## src/rtl/seg_pkg.sv

```systemverilog
// Shared definitions for the seven-segment scanning driver: logical segment
// patterns ({g,f,e,d,c,b,a}, 1 = lit), scan FSM states and a width helper.
package seg_pkg;

    typedef enum logic {
        BLANK = 1'b0,
        SHOW  = 1'b1
    } state_t;

    localparam logic [6:0] SEG_0   = 7'h3F;
    localparam logic [6:0] SEG_1   = 7'h06;
    localparam logic [6:0] SEG_2   = 7'h5B;
    localparam logic [6:0] SEG_3   = 7'h4F;
    localparam logic [6:0] SEG_4   = 7'h66;
    localparam logic [6:0] SEG_5   = 7'h6D;
    localparam logic [6:0] SEG_6   = 7'h7D;
    localparam logic [6:0] SEG_7   = 7'h07;
    localparam logic [6:0] SEG_8   = 7'h7F;
    localparam logic [6:0] SEG_9   = 7'h6F;
    localparam logic [6:0] SEG_A   = 7'h77;
    localparam logic [6:0] SEG_B   = 7'h7C;
    localparam logic [6:0] SEG_C   = 7'h39;
    localparam logic [6:0] SEG_D   = 7'h5E;
    localparam logic [6:0] SEG_E   = 7'h79;
    localparam logic [6:0] SEG_F   = 7'h71;
    localparam logic [6:0] SEG_OFF = 7'h00;

    // Bits needed to hold 0..n-1, never less than one.
    function automatic int width_for(input int n);
        return (n > 1) ? $clog2(n) : 1;
    endfunction

endpackage

```

## src/rtl/hex7seg.sv

```systemverilog
// Combinational nibble to logical seven-segment pattern decoder (1 = lit).
module hex7seg
    import seg_pkg::*;
(
    input  logic [3:0] nibble_i,
    output logic [6:0] pattern_o
);

    always_comb begin
        pattern_o = SEG_OFF;
        unique case (nibble_i)
            4'h0: pattern_o = SEG_0;
            4'h1: pattern_o = SEG_1;
            4'h2: pattern_o = SEG_2;
            4'h3: pattern_o = SEG_3;
            4'h4: pattern_o = SEG_4;
            4'h5: pattern_o = SEG_5;
            4'h6: pattern_o = SEG_6;
            4'h7: pattern_o = SEG_7;
            4'h8: pattern_o = SEG_8;
            4'h9: pattern_o = SEG_9;
            4'hA: pattern_o = SEG_A;
            4'hB: pattern_o = SEG_B;
            4'hC: pattern_o = SEG_C;
            4'hD: pattern_o = SEG_D;
            4'hE: pattern_o = SEG_E;
            4'hF: pattern_o = SEG_F;
        endcase
    end

endmodule

```

## src/rtl/seg_disp_mux.sv

```systemverilog
// Time-multiplexed seven-segment driver: shadowed inputs, BLANK/SHOW scan FSM,
// digit masking, leading-zero suppression and registered polarity-adjusted outputs.
module seg_disp_mux
    import seg_pkg::*;
#(
    parameter int NUM_DIGITS   = 4,
    parameter int REFRESH_DIV  = 50000,
    parameter int BLANK_CYCLES = 500,
    parameter bit ACTIVE_LOW   = 1'b1
) (
    input  logic                               clk,
    input  logic                               rst,
    input  logic [4*NUM_DIGITS-1:0]            value,
    input  logic [NUM_DIGITS-1:0]              dp_in,
    input  logic [NUM_DIGITS-1:0]              digit_en,
    input  logic                               lz_en,
    input  logic                               load,
    output logic [NUM_DIGITS-1:0]              an,
    output logic [6:0]                         seg,
    output logic                               dp,
    output logic [width_for(NUM_DIGITS)-1:0]   digit_idx
);

    localparam int IDX_W   = width_for(NUM_DIGITS);
    localparam int CNT_MAX = (REFRESH_DIV > BLANK_CYCLES) ? REFRESH_DIV : BLANK_CYCLES;
    localparam int CNT_W   = width_for(CNT_MAX);

    localparam logic [CNT_W-1:0] BLANK_LAST = CNT_W'(BLANK_CYCLES - 1);
    localparam logic [CNT_W-1:0] SHOW_LAST  = CNT_W'(REFRESH_DIV - 1);
    localparam logic [IDX_W-1:0] IDX_LAST   = IDX_W'(NUM_DIGITS - 1);

    logic [4*NUM_DIGITS-1:0] sh_value_q;
    logic [NUM_DIGITS-1:0]   sh_dp_q;
    logic [NUM_DIGITS-1:0]   sh_en_q;
    logic                    sh_lz_q;

    state_t                  state_q, state_d;
    logic [CNT_W-1:0]        cnt_q, cnt_d;
    logic [IDX_W-1:0]        idx_q, idx_d;
    logic [6:0]              cap_seg_q, cap_seg_d;
    logic                    cap_dp_q, cap_dp_d;
    logic                    cap_lit_q, cap_lit_d;

    logic [NUM_DIGITS-1:0]   an_q, an_d;
    logic [6:0]              seg_q, seg_d;
    logic                    out_dp_q, out_dp_d;
    logic [IDX_W-1:0]        digit_idx_q, digit_idx_d;

    logic [NUM_DIGITS-1:0]   lit_mask;
    logic [3:0]              nib_sel;
    logic                    dp_sel;
    logic                    lit_sel;
    logic [6:0]              pattern;
    logic                    show_lit;

    // A digit may light if enabled and not part of the run of leading zeros;
    // a requested decimal point ends that run at its own digit.
    always_comb begin
        logic run_zero;
        run_zero = 1'b1;
        lit_mask = '0;
        for (int k = NUM_DIGITS - 1; k >= 1; k--) begin
            run_zero    = run_zero && (sh_value_q[k*4 +: 4] == 4'h0) && !sh_dp_q[k];
            lit_mask[k] = sh_en_q[k] && !(sh_lz_q && run_zero);
        end
        lit_mask[0] = sh_en_q[0];
    end

    always_comb begin
        nib_sel = 4'h0;
        dp_sel  = 1'b0;
        lit_sel = 1'b0;
        for (int k = 0; k < NUM_DIGITS; k++) begin
            if (idx_q == IDX_W'(k)) begin
                nib_sel = sh_value_q[k*4 +: 4];
                dp_sel  = sh_dp_q[k];
                lit_sel = lit_mask[k];
            end
        end
    end

    hex7seg u_hex7seg (
        .nibble_i  (nib_sel),
        .pattern_o (pattern)
    );

    always_comb begin
        state_d   = state_q;
        cnt_d     = cnt_q + 1'b1;
        idx_d     = idx_q;
        cap_seg_d = cap_seg_q;
        cap_dp_d  = cap_dp_q;
        cap_lit_d = cap_lit_q;
        unique case (state_q)
            BLANK: begin
                if (cnt_q == BLANK_LAST) begin
                    state_d   = SHOW;
                    cnt_d     = '0;
                    cap_seg_d = pattern;
                    cap_dp_d  = dp_sel;
                    cap_lit_d = lit_sel;
                end
            end
            SHOW: begin
                if (cnt_q == SHOW_LAST) begin
                    state_d = BLANK;
                    cnt_d   = '0;
                    idx_d   = (idx_q == IDX_LAST) ? '0 : idx_q + 1'b1;
                end
            end
        endcase
    end

    // Outputs are derived from the registered state, so they trail it by one cycle.
    assign show_lit = (state_q == SHOW) && cap_lit_q;

    genvar gi;
    generate
        for (gi = 0; gi < NUM_DIGITS; gi++) begin : g_anode
            assign an_d[gi] = (show_lit && (idx_q == IDX_W'(gi))) ^ ACTIVE_LOW;
        end
    endgenerate

    assign seg_d       = (show_lit ? cap_seg_q : SEG_OFF) ^ {7{ACTIVE_LOW}};
    assign out_dp_d    = (show_lit && cap_dp_q) ^ ACTIVE_LOW;
    assign digit_idx_d = (state_q == SHOW) ? idx_q : digit_idx_q;

    always_ff @(posedge clk or posedge rst) begin
        if (rst) begin
            sh_value_q  <= '0;
            sh_dp_q     <= '0;
            sh_en_q     <= '1;
            sh_lz_q     <= 1'b0;
            state_q     <= BLANK;
            cnt_q       <= '0;
            idx_q       <= '0;
            cap_seg_q   <= SEG_OFF;
            cap_dp_q    <= 1'b0;
            cap_lit_q   <= 1'b0;
            an_q        <= {NUM_DIGITS{ACTIVE_LOW}};
            seg_q       <= {7{ACTIVE_LOW}};
            out_dp_q    <= ACTIVE_LOW;
            digit_idx_q <= '0;
        end else begin
            if (load) begin
                sh_value_q <= value;
                sh_dp_q    <= dp_in;
                sh_en_q    <= digit_en;
                sh_lz_q    <= lz_en;
            end
            state_q     <= state_d;
            cnt_q       <= cnt_d;
            idx_q       <= idx_d;
            cap_seg_q   <= cap_seg_d;
            cap_dp_q    <= cap_dp_d;
            cap_lit_q   <= cap_lit_d;
            an_q        <= an_d;
            seg_q       <= seg_d;
            out_dp_q    <= out_dp_d;
            digit_idx_q <= digit_idx_d;
        end
    end

    assign an        = an_q;
    assign seg       = seg_q;
    assign dp        = out_dp_q;
    assign digit_idx = digit_idx_q;

endmodule

```

## config.mk

```make
export PLATFORM = asap7
export DESIGN_NAME = seg_disp_mux
export DESIGN_NICKNAME = d
export VERILOG_FILES = /design/src/rtl/seg_pkg.sv /design/src/rtl/hex7seg.sv /design/src/rtl/seg_disp_mux.sv
export SDC_FILE = /design/constraint.sdc
export NUM_CORES = 1
export LEC_CHECK = 0
export ABC_AREA = 1
export ABC_CLOCK_PERIOD_IN_PS = 355
export BUFFER_PORTS_ARGS = -buffer_cell BUFx4_ASAP7_75t_R
export CAP_MARGIN = 10
export CORE_ASPECT_RATIO = 0.8
export CORE_UTILIZATION = 49
export CORNER = TC
export DETAILED_ROUTE_END_ITERATION = 16
export PLACE_DENSITY = 0.73
export SLEW_MARGIN = 20
export SYNTH_ARGS = -nofsm -noshare
export SYNTH_HDL_FRONTEND = slang
export SYNTH_SLANG_ARGS = --single-unit
```

## constraint.sdc

```tcl
# times in ps, capacitances in fF
create_clock -name clk -period 355 [get_ports clk]
set_input_delay 106.5 -clock clk [delete_from_list [all_inputs] [get_ports clk]]
set_output_delay 106.5 -clock clk [all_outputs]
set_load 2 [all_outputs]
```

==> results.cfg, run 1 <==
[setup_path]
arrival_ps = 375
worstPathCellList = BUFx3 > AOI21x1 > AOI21x1 > AOI21x1 > INVx3 > AOI21x1 > NOR2x1 > AOI21x1
path_max_fanout = 9
worst_setup_path_start_kind = register
critPathTopFamily = compound AO/OA/AOI/OAI gates
worstPathRequired_ps = 398
crit_slowest_cell = DFFASRHQNx1
path_buf_inv = 2
critical_path.max_stage_delay_ps = 100
path_common_cell = AOI21x1
crit_type = register to register
crit_path_end_kind = register

[timing]
setup-tns-final_ps = 0
drv_slew = 0
rsz0062_at_grt = false
fin_hold_ws_ps = 55.0
min_period_over_period = 0.936
relSlewSlack = 0.652
period_needed_ps = 332
tightest_slew_ps = 111
fmax_mhz = 3010
setup_viol = 0
hold_viol = 0
fin_skew_ps = 3.62

[yosys]
synth_comb_area_leader = simple AND/OR/NAND/NOR gates
syn_area_um2 = 53.7
synth_warnings = 1
synth-compound-area-share = 0.148
synth-async-reset-ratio = 1.00
ys.flop_type = DFFASRHQNx1
ys_seq_area_frac = 0.473
ys_types = 33
yosys.area_share.simple = 0.283
synth_xor_area_frac = 0.0358
synth_area_per_cell_um2 = 0.144
netlist_instances = 372
synth_fa_ha_area_frac = 0
ys_ff_latch = 67

[placement]
dp_hpwl_um = 708
port_buffers = 41
dpl.cell_count = 543
gp_congestion = 0.563

[power_and_ir_drop]
p_total_mw = 0.393
p_leak_nw = 47.8
powerDensity_nw_per_um2 = 6110
peakVddDrop_uv = 2060

[worst_hold_path]
hold_path.class = register to register

[grt]
grt_overflow = 0
grt_pass1_vias = 3311
grt_pass1_wl_mm = 1.54
grtUsageTotal = 0.0769
grt_max_degree = 51

[layout]
final_cells = 559
diodes = 0
fin_nets = 514
area_growth_syn_to_layout_pct = 19.8
final_layout_size_suffix_gt1_frac = 0.234
layout_common_cells = 67 x DFFASRHQNx1, 67 x TIEHIx1, 61 x NOR2x1
finish.utilization = 0.601

[drt]
route.m3.wl_um = 421
wl_m4_um = 75
wl_um = 915
firstDrtPassIters = 2
antenna_left = 0
drc = 0
m2_length_um = 401
avgRoutedWirePerCell_um = 1.64
route.vias.total = 3443
drtIter0Drc = 114
viasPerCell = 6.16

[clock_tree]
cts.sink_count = 67
ctsRootBufferMaster = BUFx4
ctsResizeCount = 0
postCtsSetupRepairBufs = 0
numCtsBuffers = 9
htree_levels = 3
clockBufferDepth = 2
clkTransAtPathRegs_ps = 22
cts_tree = done
holdBufCountCts = 0
insertion_delay_ps = 61

[die]
die_w_um = 13.7
boundaryPins = 42
initial_core_util = 0.501
row_count = 34
dieArea_um2 = 156
die_y_um = 11.4
core_um2 = 107

[outcome]
status = completed

[flow_run]
drv_cap = 0
[metrics by stage]
stage / instance area, µm² / worst slack [ps]
2_1_floorplan: 56.6 / 57.9
3_3_place_gp: 62.5 / 32.5
3_5_place_dp: 62.5 / 26.1
4_1_cts: 64.3 / 25.4
5_1_grt: 64.3 / 14.2
6_report: 64.3 / 22.9
[sequential cells by signal (all words and copies together), names as in the netlist]
signal	cells
an	4
dp	1
idx_q	2
cnt_q	16
cap_lit_q	1
state_q	1
sh_value_q	16
sh_lz_q	1
cap_seg_q	7
seg	7
digit_idx	2
cap_dp_q	1
sh_en_q	4
sh_dp_q	4
[synthesized netlist by cell type, types with 8 or more instances]
library cell,number,share of area
NOR2x1,61,0.099
XOR2x2,11,0.033
BUFx2,9,0.012
AND2x2,10,0.016
AO21x1,28,0.046
INVx1,47,0.038
AND3x1,8,0.013
DFFASRHQNx1,67,0.47
NAND2x1,27,0.044
AOI21x1,14,0.030
OR3x1,16,0.026
OAI21x1,21,0.046
[logic make-up after synthesis]
logic type	Yosys count
xor+xnor	12
other cells	1
buf+inv	61
simple gates	157
compound gates	74
flops	67
[layout make-up]
class / count / area, µm²
flip-flops and latches: 67 / 25.4
inverters: 50 / 2.27
multi-input cells: 243 / 25.0
well taps: 68 / 1.98
tie cells: 67 / 2.93
clock inverters: 3 / 0.233
repair buffers: 48 / 4.91
fillers: 575 / 42.7
clock buffers: 13 / 1.55
[worst paths after layout]
check / start / to / depth (start not counted) / slack [ps]
min in group asynchronous: rst / cap_seg_q[5] / 2 / 61
max in group asynchronous: rst / an[3] / 3 / 186
worst min-delay path: cnt_q[0] / cnt_q[0] / 0 / 55
worst max register to register: idx_q[0] / cap_seg_q[5] / 8 / 23
worst max-delay path: idx_q[0] / cap_seg_q[5] / 8 / 23
worst min register to register: cnt_q[0] / cnt_q[0] / 0 / 55
[metal layers]
layer | track usage | share of wire | up-vias
M1 | - | - | 1352
M2 | 0.190 | 0.44 | 1896
M3 | 0.142 | 0.46 | 173
M4 | 0.0280 | 0.082 | 22
M5 | 0.0178 | 0.020 | 0
M6 | 0 | 0 | 0
M7 | 0 | 0 | -
[power breakdown]
| part | switching, mW | total, mW | leakage, nW | internal [mW] |
|---|---|---|---|---|
| combinational | 0.0351 | 0.0585 | 34.3 | 0.0234 |
| clock | 0.0782 | 0.160 | 2.18 | 0.0821 |
| sequential | 0.00965 | 0.174 | 11.3 | 0.164 |
| total | 0.123 | 0.393 | 47.8 | 0.270 |
[worst register-to-register path, stage by stage (launching register included)]
cell and delay (ps):
DFFASRHQNx1 100, BUFx3 45, AOI21x1 19, AOI21x1 14
AOI21x1 50, INVx3 29, AOI21x1 26, NOR2x1 17
AOI21x1 15
(Power assumes the default switching activity.)
==> run 2: changes to the inputs <==
--- a/config.mk
+++ b/config.mk
@@ -5,13 +5,13 @@
 export SDC_FILE = /design/constraint.sdc
 export NUM_CORES = 1
 export LEC_CHECK = 0
-export ABC_AREA = 1
 export ABC_CLOCK_PERIOD_IN_PS = 355
 export BUFFER_PORTS_ARGS = -buffer_cell BUFx4_ASAP7_75t_R
 export CAP_MARGIN = 10
 export CORE_ASPECT_RATIO = 0.8
 export CORE_UTILIZATION = 49
 export CORNER = TC
+export CTS_CLUSTER_SIZE = 24
 export DETAILED_ROUTE_END_ITERATION = 16
 export PLACE_DENSITY = 0.73
 export SLEW_MARGIN = 20
==> run 2 against run 1 <==
Against the previous run:
- cell area fell by 7.7%
- critical path depth fell by 1
- clock skew rose by 0.39 ps
- first-iteration DRC count fell by 44%
- clock power barely moved
- clock-buffer cell count did not move
- sequential power barely moved
- highest routed layer unchanged
- non-clock buffer count rose by 7
- flip-flop and latch count did not move
- power fell by 0.91%
- global-route usage fell by 0.29 points
==> results.cfg, run 2 <==
[die]
row_count = 32
die_w_um = 13.1
die_y_um = 10.9
core_um2 = 95.6
initial_core_util = 0.505
boundaryPins = 42
dieArea_um2 = 143

[power_and_ir_drop]
p_total_mw = 0.389
seq_power_share = 0.455
internal_power_mw = 0.281
switching_share = 0.279
p_switching_mw = 0.109
clockPowerShare = 0.405
peakVddDrop_uv = 2530
p_leak_nw = 45.4
powerDensity_nw_per_um2 = 6550
p_comb_frac = 0.140

[timing]
period_needed_ps = 327
drv_slew = 0
fmax_mhz = 3050
rsz0062_at_grt = false
hold_viol = 0
min_period_over_period = 0.922
fin_skew_ps = 4.01
relSlewSlack = 0.658
setup-tns-final_ps = 0
tightest_slew_ps = 109
setup_viol = 0
layout_setup_ws_ps = 27.6

[yosys]
synth_top_cell_by_area = DFFASRHQNx1
ys.flop_type = DFFASRHQNx1
synth_warnings = 1
synth_area_leaders = DFFASRHQNx1 53%, NAND2x1 8.0%, OA21x2 6.8%
ys_seq_area_frac = 0.525
ys_ff_latch = 67
synth.top_cell.area_share = 0.525
ys_types = 29
synth_area_per_cell_um2 = 0.154
yosys-top-cells-count = 67 x DFFASRHQNx1, 44 x NAND2x1, 35 x INVx1, 32 x OA21x2, 17 x OR3x1
synth.most_common_cell = DFFASRHQNx1
syn_area_um2 = 48.3
netlist_instances = 314
synth-async-reset-ratio = 1.00

[drt]
antenna_left = 0
wl_um = 796
viasPerCell = 6.32
m2_length_um = 328
route.m3.wl_um = 365
drtIter0Drc = 64
route.vias.total = 3155
firstDrtPassIters = 4
drc = 0
wl_m4_um = 81
avgRoutedWirePerCell_um = 1.60

[layout]
fin_area_um2 = 59.4
fin_nets = 460
diodes = 0
reg_top3 = cnt_q x16, sh_value_q x16
area_growth_syn_to_layout_pct = 22.9
layout_common_cells = 67 x DFFASRHQNx1, 67 x TIEHIx1, 50 x BUFx4
final_layout_size_suffix_gt1_frac = 0.347
finish.utilization = 0.621

[setup_path]
path_max_fanout = 13
crit_path_end_kind = register
arrival_ps = 371
critical_path.max_stage_delay_ps = 77
crit_path_end = cap_seg_q[6]
critPathLaunch = idx_q[0]
reg2reg_to = cap_seg_q[6]
crit_type = register to register
path_depth = 7
worstRegToRegCells = 7
path_buf_inv = 1
worstPathRequired_ps = 398
worstPathCellList = BUFx6f > NAND2x1 > OA211x2 > AO21x1 > NOR3x1 > AO221x1 > AOI21x1
r2r_start = idx_q[0]
r2r_slack_ps = 28
crit_slowest_cell = DFFASRHQNx1
worst_setup_path_start_kind = register
critPathTopFamily = compound AO/OA/AOI/OAI gates

[clock_tree]
cts_tree = done
numCtsBuffers = 9
cts.sink_count = 67
htree_levels = 3
holdBufCountCts = 0
postCtsSetupRepairBufs = 0
ctsRootBufferMaster = BUFx4
insertion_delay_ps = 61
ctsResizeCount = 0
clockBufferDepth = 2
clkTransAtPathRegs_ps = 21

[placement]
place_worst_setup_slack_ps = 24.7
dp_hpwl_um = 617
gp_congestion = 0.534
place_area_um2 = 57.7
port_buffers = 41

[worst_hold_path]
hold_path.class = register to register

[grt]
grtUsageTotal = 0.0740
grt_max_degree = 31
grt_pass1_wl_mm = 1.38
grt_overflow = 0
grt_pass1_vias = 2939

[flow_run]
drv_cap = 0

[outcome]
status = completed
-- run 2: cells by family (layout without fill, tap and decap cells) --
| family | Yosys count | after routing | synth area share |
|---|---|---|---|
| XOR/XNOR | 11 | 11 | 0.0365 |
| AO/OA/AOI/OAI | 69 | 69 | 0.160 |
| buffers and inverters | 49 | 104 | 0.0528 |
| adder cells (fa/ha/maj) | 1 | 1 | 0.00271 |
| AND/OR/NAND/NOR | 116 | 116 | 0.222 |
| other | 1 | 67 | 0.000905 |
| flip-flops | 67 | 67 | 0.525 |
-- run 2: power groups by stage --
stage / Combinational [mW] / Sequential, mW / Clock, mW
final: 0.0546 / 0.177 / 0.158
after global routing: 0.0580 / 0.178 / 0.164
after CTS: 0.0545 / 0.177 / 0.159
after detailed placement: 0.0544 / 0.182 / 0
after global placement: 0.0536 / 0.182 / 0
after floorplan: 0.0427 / 0.181 / 0
-- run 2: final cells by class --
cell class / count / area (µm²)
Fill cell: 513 / 36.2
Sequential cell: 67 / 25.4
Multi-Input combinational cell: 197 / 20.4
Timing Repair Buffer: 55 / 5.58
Tie cell: 67 / 2.93
Tap cell: 64 / 1.87
Clock buffer: 13 / 1.62
Inverter: 35 / 1.56
Clock inverter: 1 / 0.0875
-- run 2: worst min path at each step --
stage                  from           end  slack, ps  cells after the start
5_1_grt        cap_seg_q[0]  cap_seg_q[0]         57                      1
3_3_place_gp   cap_seg_q[5]  cap_seg_q[5]         56                      1
3_5_place_dp   cap_seg_q[5]  cap_seg_q[5]         57                      1
2_1_floorplan  cap_seg_q[0]  cap_seg_q[0]         54                      1
6_report       cap_seg_q[5]  cap_seg_q[5]         55                      1
4_1_cts        cap_seg_q[5]  cap_seg_q[5]         56                      1
-- run 2: stage by stage --
step | cells | hold slack, ps
after global placement | 485 | 55.8
after global routing | 499 | 56.8
after detailed placement | 485 | 56.5
final | 499 | 55.5
after CTS | 499 | 56.0
after floorplan | 380 | 54.2
-- run 2: layer usage --
layer / up-vias / track usage / part of all wire
M7: - / 0 / 0
M6: 0 / 0 / 0
M5: 0 / 0.0211 / 0.025
M4: 28 / 0.0340 / 0.10
M3: 158 / 0.130 / 0.46
M2: 1744 / 0.184 / 0.41
M1: 1225 / - / -
==> run 3: changes to the inputs <==
--- a/config.mk
+++ b/config.mk
@@ -14,6 +14,7 @@
 export CTS_CLUSTER_SIZE = 24
 export DETAILED_ROUTE_END_ITERATION = 16
 export PLACE_DENSITY = 0.73
+export RECOVER_POWER = 25
 export SLEW_MARGIN = 20
 export SYNTH_ARGS = -nofsm -noshare
 export SYNTH_HDL_FRONTEND = slang
==> run 3 against run 2 <==
Against the previous run:
- clock-buffer cell count is the same
- fmax is essentially flat
- core utilization is 0.14 points lower
- combinational power fell by 1%
- power fell by 0.15%
- via count is 0.29% higher
- cell area is 0.22% lower
- clock power hardly changed
- critical path type unchanged
- critical endpoint unchanged
- largest power group unchanged
==> results.cfg, run 3 (synthesis results as in run 2) <==
[clock_tree]
numCtsBuffers = 9
clockBufferDepth = 2
holdBufCountCts = 0
ctsRootBufferMaster = BUFx4
postCtsSetupRepairBufs = 0
htree_levels = 3
ctsResizeCount = 0
insertion_delay_ps = 61
cts_tree = done
cts.sink_count = 67
clkTransAtPathRegs_ps = 21

[die]
initial_core_util = 0.505
die_w_um = 13.1
die_y_um = 10.9
dieArea_um2 = 143
core_um2 = 95.6
boundaryPins = 42
row_count = 32

[setup_path]
path_max_fanout = 13
worstPathRequired_ps = 398
crit_path_end_kind = register
critical_path.max_stage_delay_ps = 77
worst_setup_path_start_kind = register
r2r_start = idx_q[0]
critPathLaunch = idx_q[0]
critPathTopFamily = compound AO/OA/AOI/OAI gates
crit_slowest_cell = DFFASRHQNx1
path_buf_inv = 1
crit_type = register to register
worstPathCellList = BUFx6f > NAND2x1 > OA211x2 > AO21x1 > NOR3x1 > AO221x1 > AOI21x1
arrival_ps = 371

[power_and_ir_drop]
powerDensity_nw_per_um2 = 6560
p_leak_nw = 45.1
peakVddDrop_uv = 2520

[timing]
min_period_over_period = 0.922
fmax_mhz = 3060
relSlewSlack = 0.658
drv_slew = 0
setup-tns-final_ps = 0
tightest_slew_ps = 109
hold_viol = 0
setup_viol = 0
fin_skew_ps = 3.93
rsz0062_at_grt = false
period_needed_ps = 327

[drt]
viasPerCell = 6.34
drc = 0
drtIter0Drc = 64
wl_um = 795
route.vias.total = 3164
antenna_left = 0
firstDrtPassIters = 4
avgRoutedWirePerCell_um = 1.59

[outcome]
status = completed

[layout]
final_cells = 499
layout_common_cells = 67 x DFFASRHQNx1, 67 x TIEHIx1, 50 x BUFx4
final_layout_size_suffix_gt1_frac = 0.345
area_growth_syn_to_layout_pct = 22.6
diodes = 0
fin_nets = 460
reg_top3 = cnt_q x16, sh_value_q x16

[grt]
grt_max_degree = 31
grt_pass1_vias = 2939
grtUsageTotal = 0.0740
grt_pass1_wl_mm = 1.38
grt_overflow = 0

[worst_hold_path]
hold_path.class = register to register
hp-start = cap_seg_q[5]

[placement]
port_buffers = 41
gp_congestion = 0.534
dp_hpwl_um = 617
dpl.cell_count = 485

[flow_run]
drv_cap = 0
run 3: changes by cell type in the layout (fill, tap and decap cells not counted):
| cell | change |
|---|---|
| BUFx2 | +4 |
| BUFx3 | -3 |
| BUFx6f | -1 |
| INVx1 | +1 |
| INVx2 | -1 |
run 3: layout make-up:
class	instances	area (µm²)
clock inverter	1	0.0875
multi-input combinational	197	20.4
tap	64	1.87
timing repair buffer	55	5.47
clock buffer	13	1.62
fill	517	36.4
sequential	67	25.4
inverter	35	1.55
tie	67	2.93
run 3: final timing paths:
path | slack, ps | endpoint | cells past startpoint
worst min-delay path | 55 | cap_seg_q[5] | 1
min in group asynchronous | 73 | cnt_q[1] | 2
worst max-delay path | 28 | cap_seg_q[6] | 7
worst max register to register | 28 | cap_seg_q[6] | 7
worst min register to register | 55 | cap_seg_q[5] | 1
max in group asynchronous | 148 | seg[2] | 3
run 3: metal layers:
metal / global-route usage / routed length [µm]
M7: 0 / 0
M6: 0 / 0
M5: 0.0211 / 20
M4: 0.0340 / 83
M3: 0.130 / 363
M2: 0.184 / 327
run 3: worst register-to-register path, stage delays in order (launching register included):
cell and delay (ps):
DFFASRHQNx1 77, BUFx6f 33, NAND2x1 15, OA211x2 28, AO21x1 57, NOR3x1 47, AO221x1 40, AOI21x1 13
run 3: metrics by stage:
step                power (mW)  setup slack [ps]  utilization  hold WS [ps]  instance area [µm²]
floorplan                0.223              21.3            -          54.2                 51.2
CTS                      0.391              28.9        0.621          56.0                 59.4
global route             0.400              15.3        0.620          56.8                 59.3
finish                   0.389              27.7        0.620          55.5                 59.3
detailed placement       0.236              24.7        0.603          56.5                 57.7
global placement         0.236              33.6        0.603          55.8                 57.7
run 3: power breakdown:
| part | switching, mW | internal (mW) | total [mW] |
|---|---|---|---|
| Clock | 0.0734 | 0.0842 | 0.158 |
| Sequential | 0.00759 | 0.170 | 0.177 |
| Combinational | 0.0275 | 0.0265 | 0.0540 |
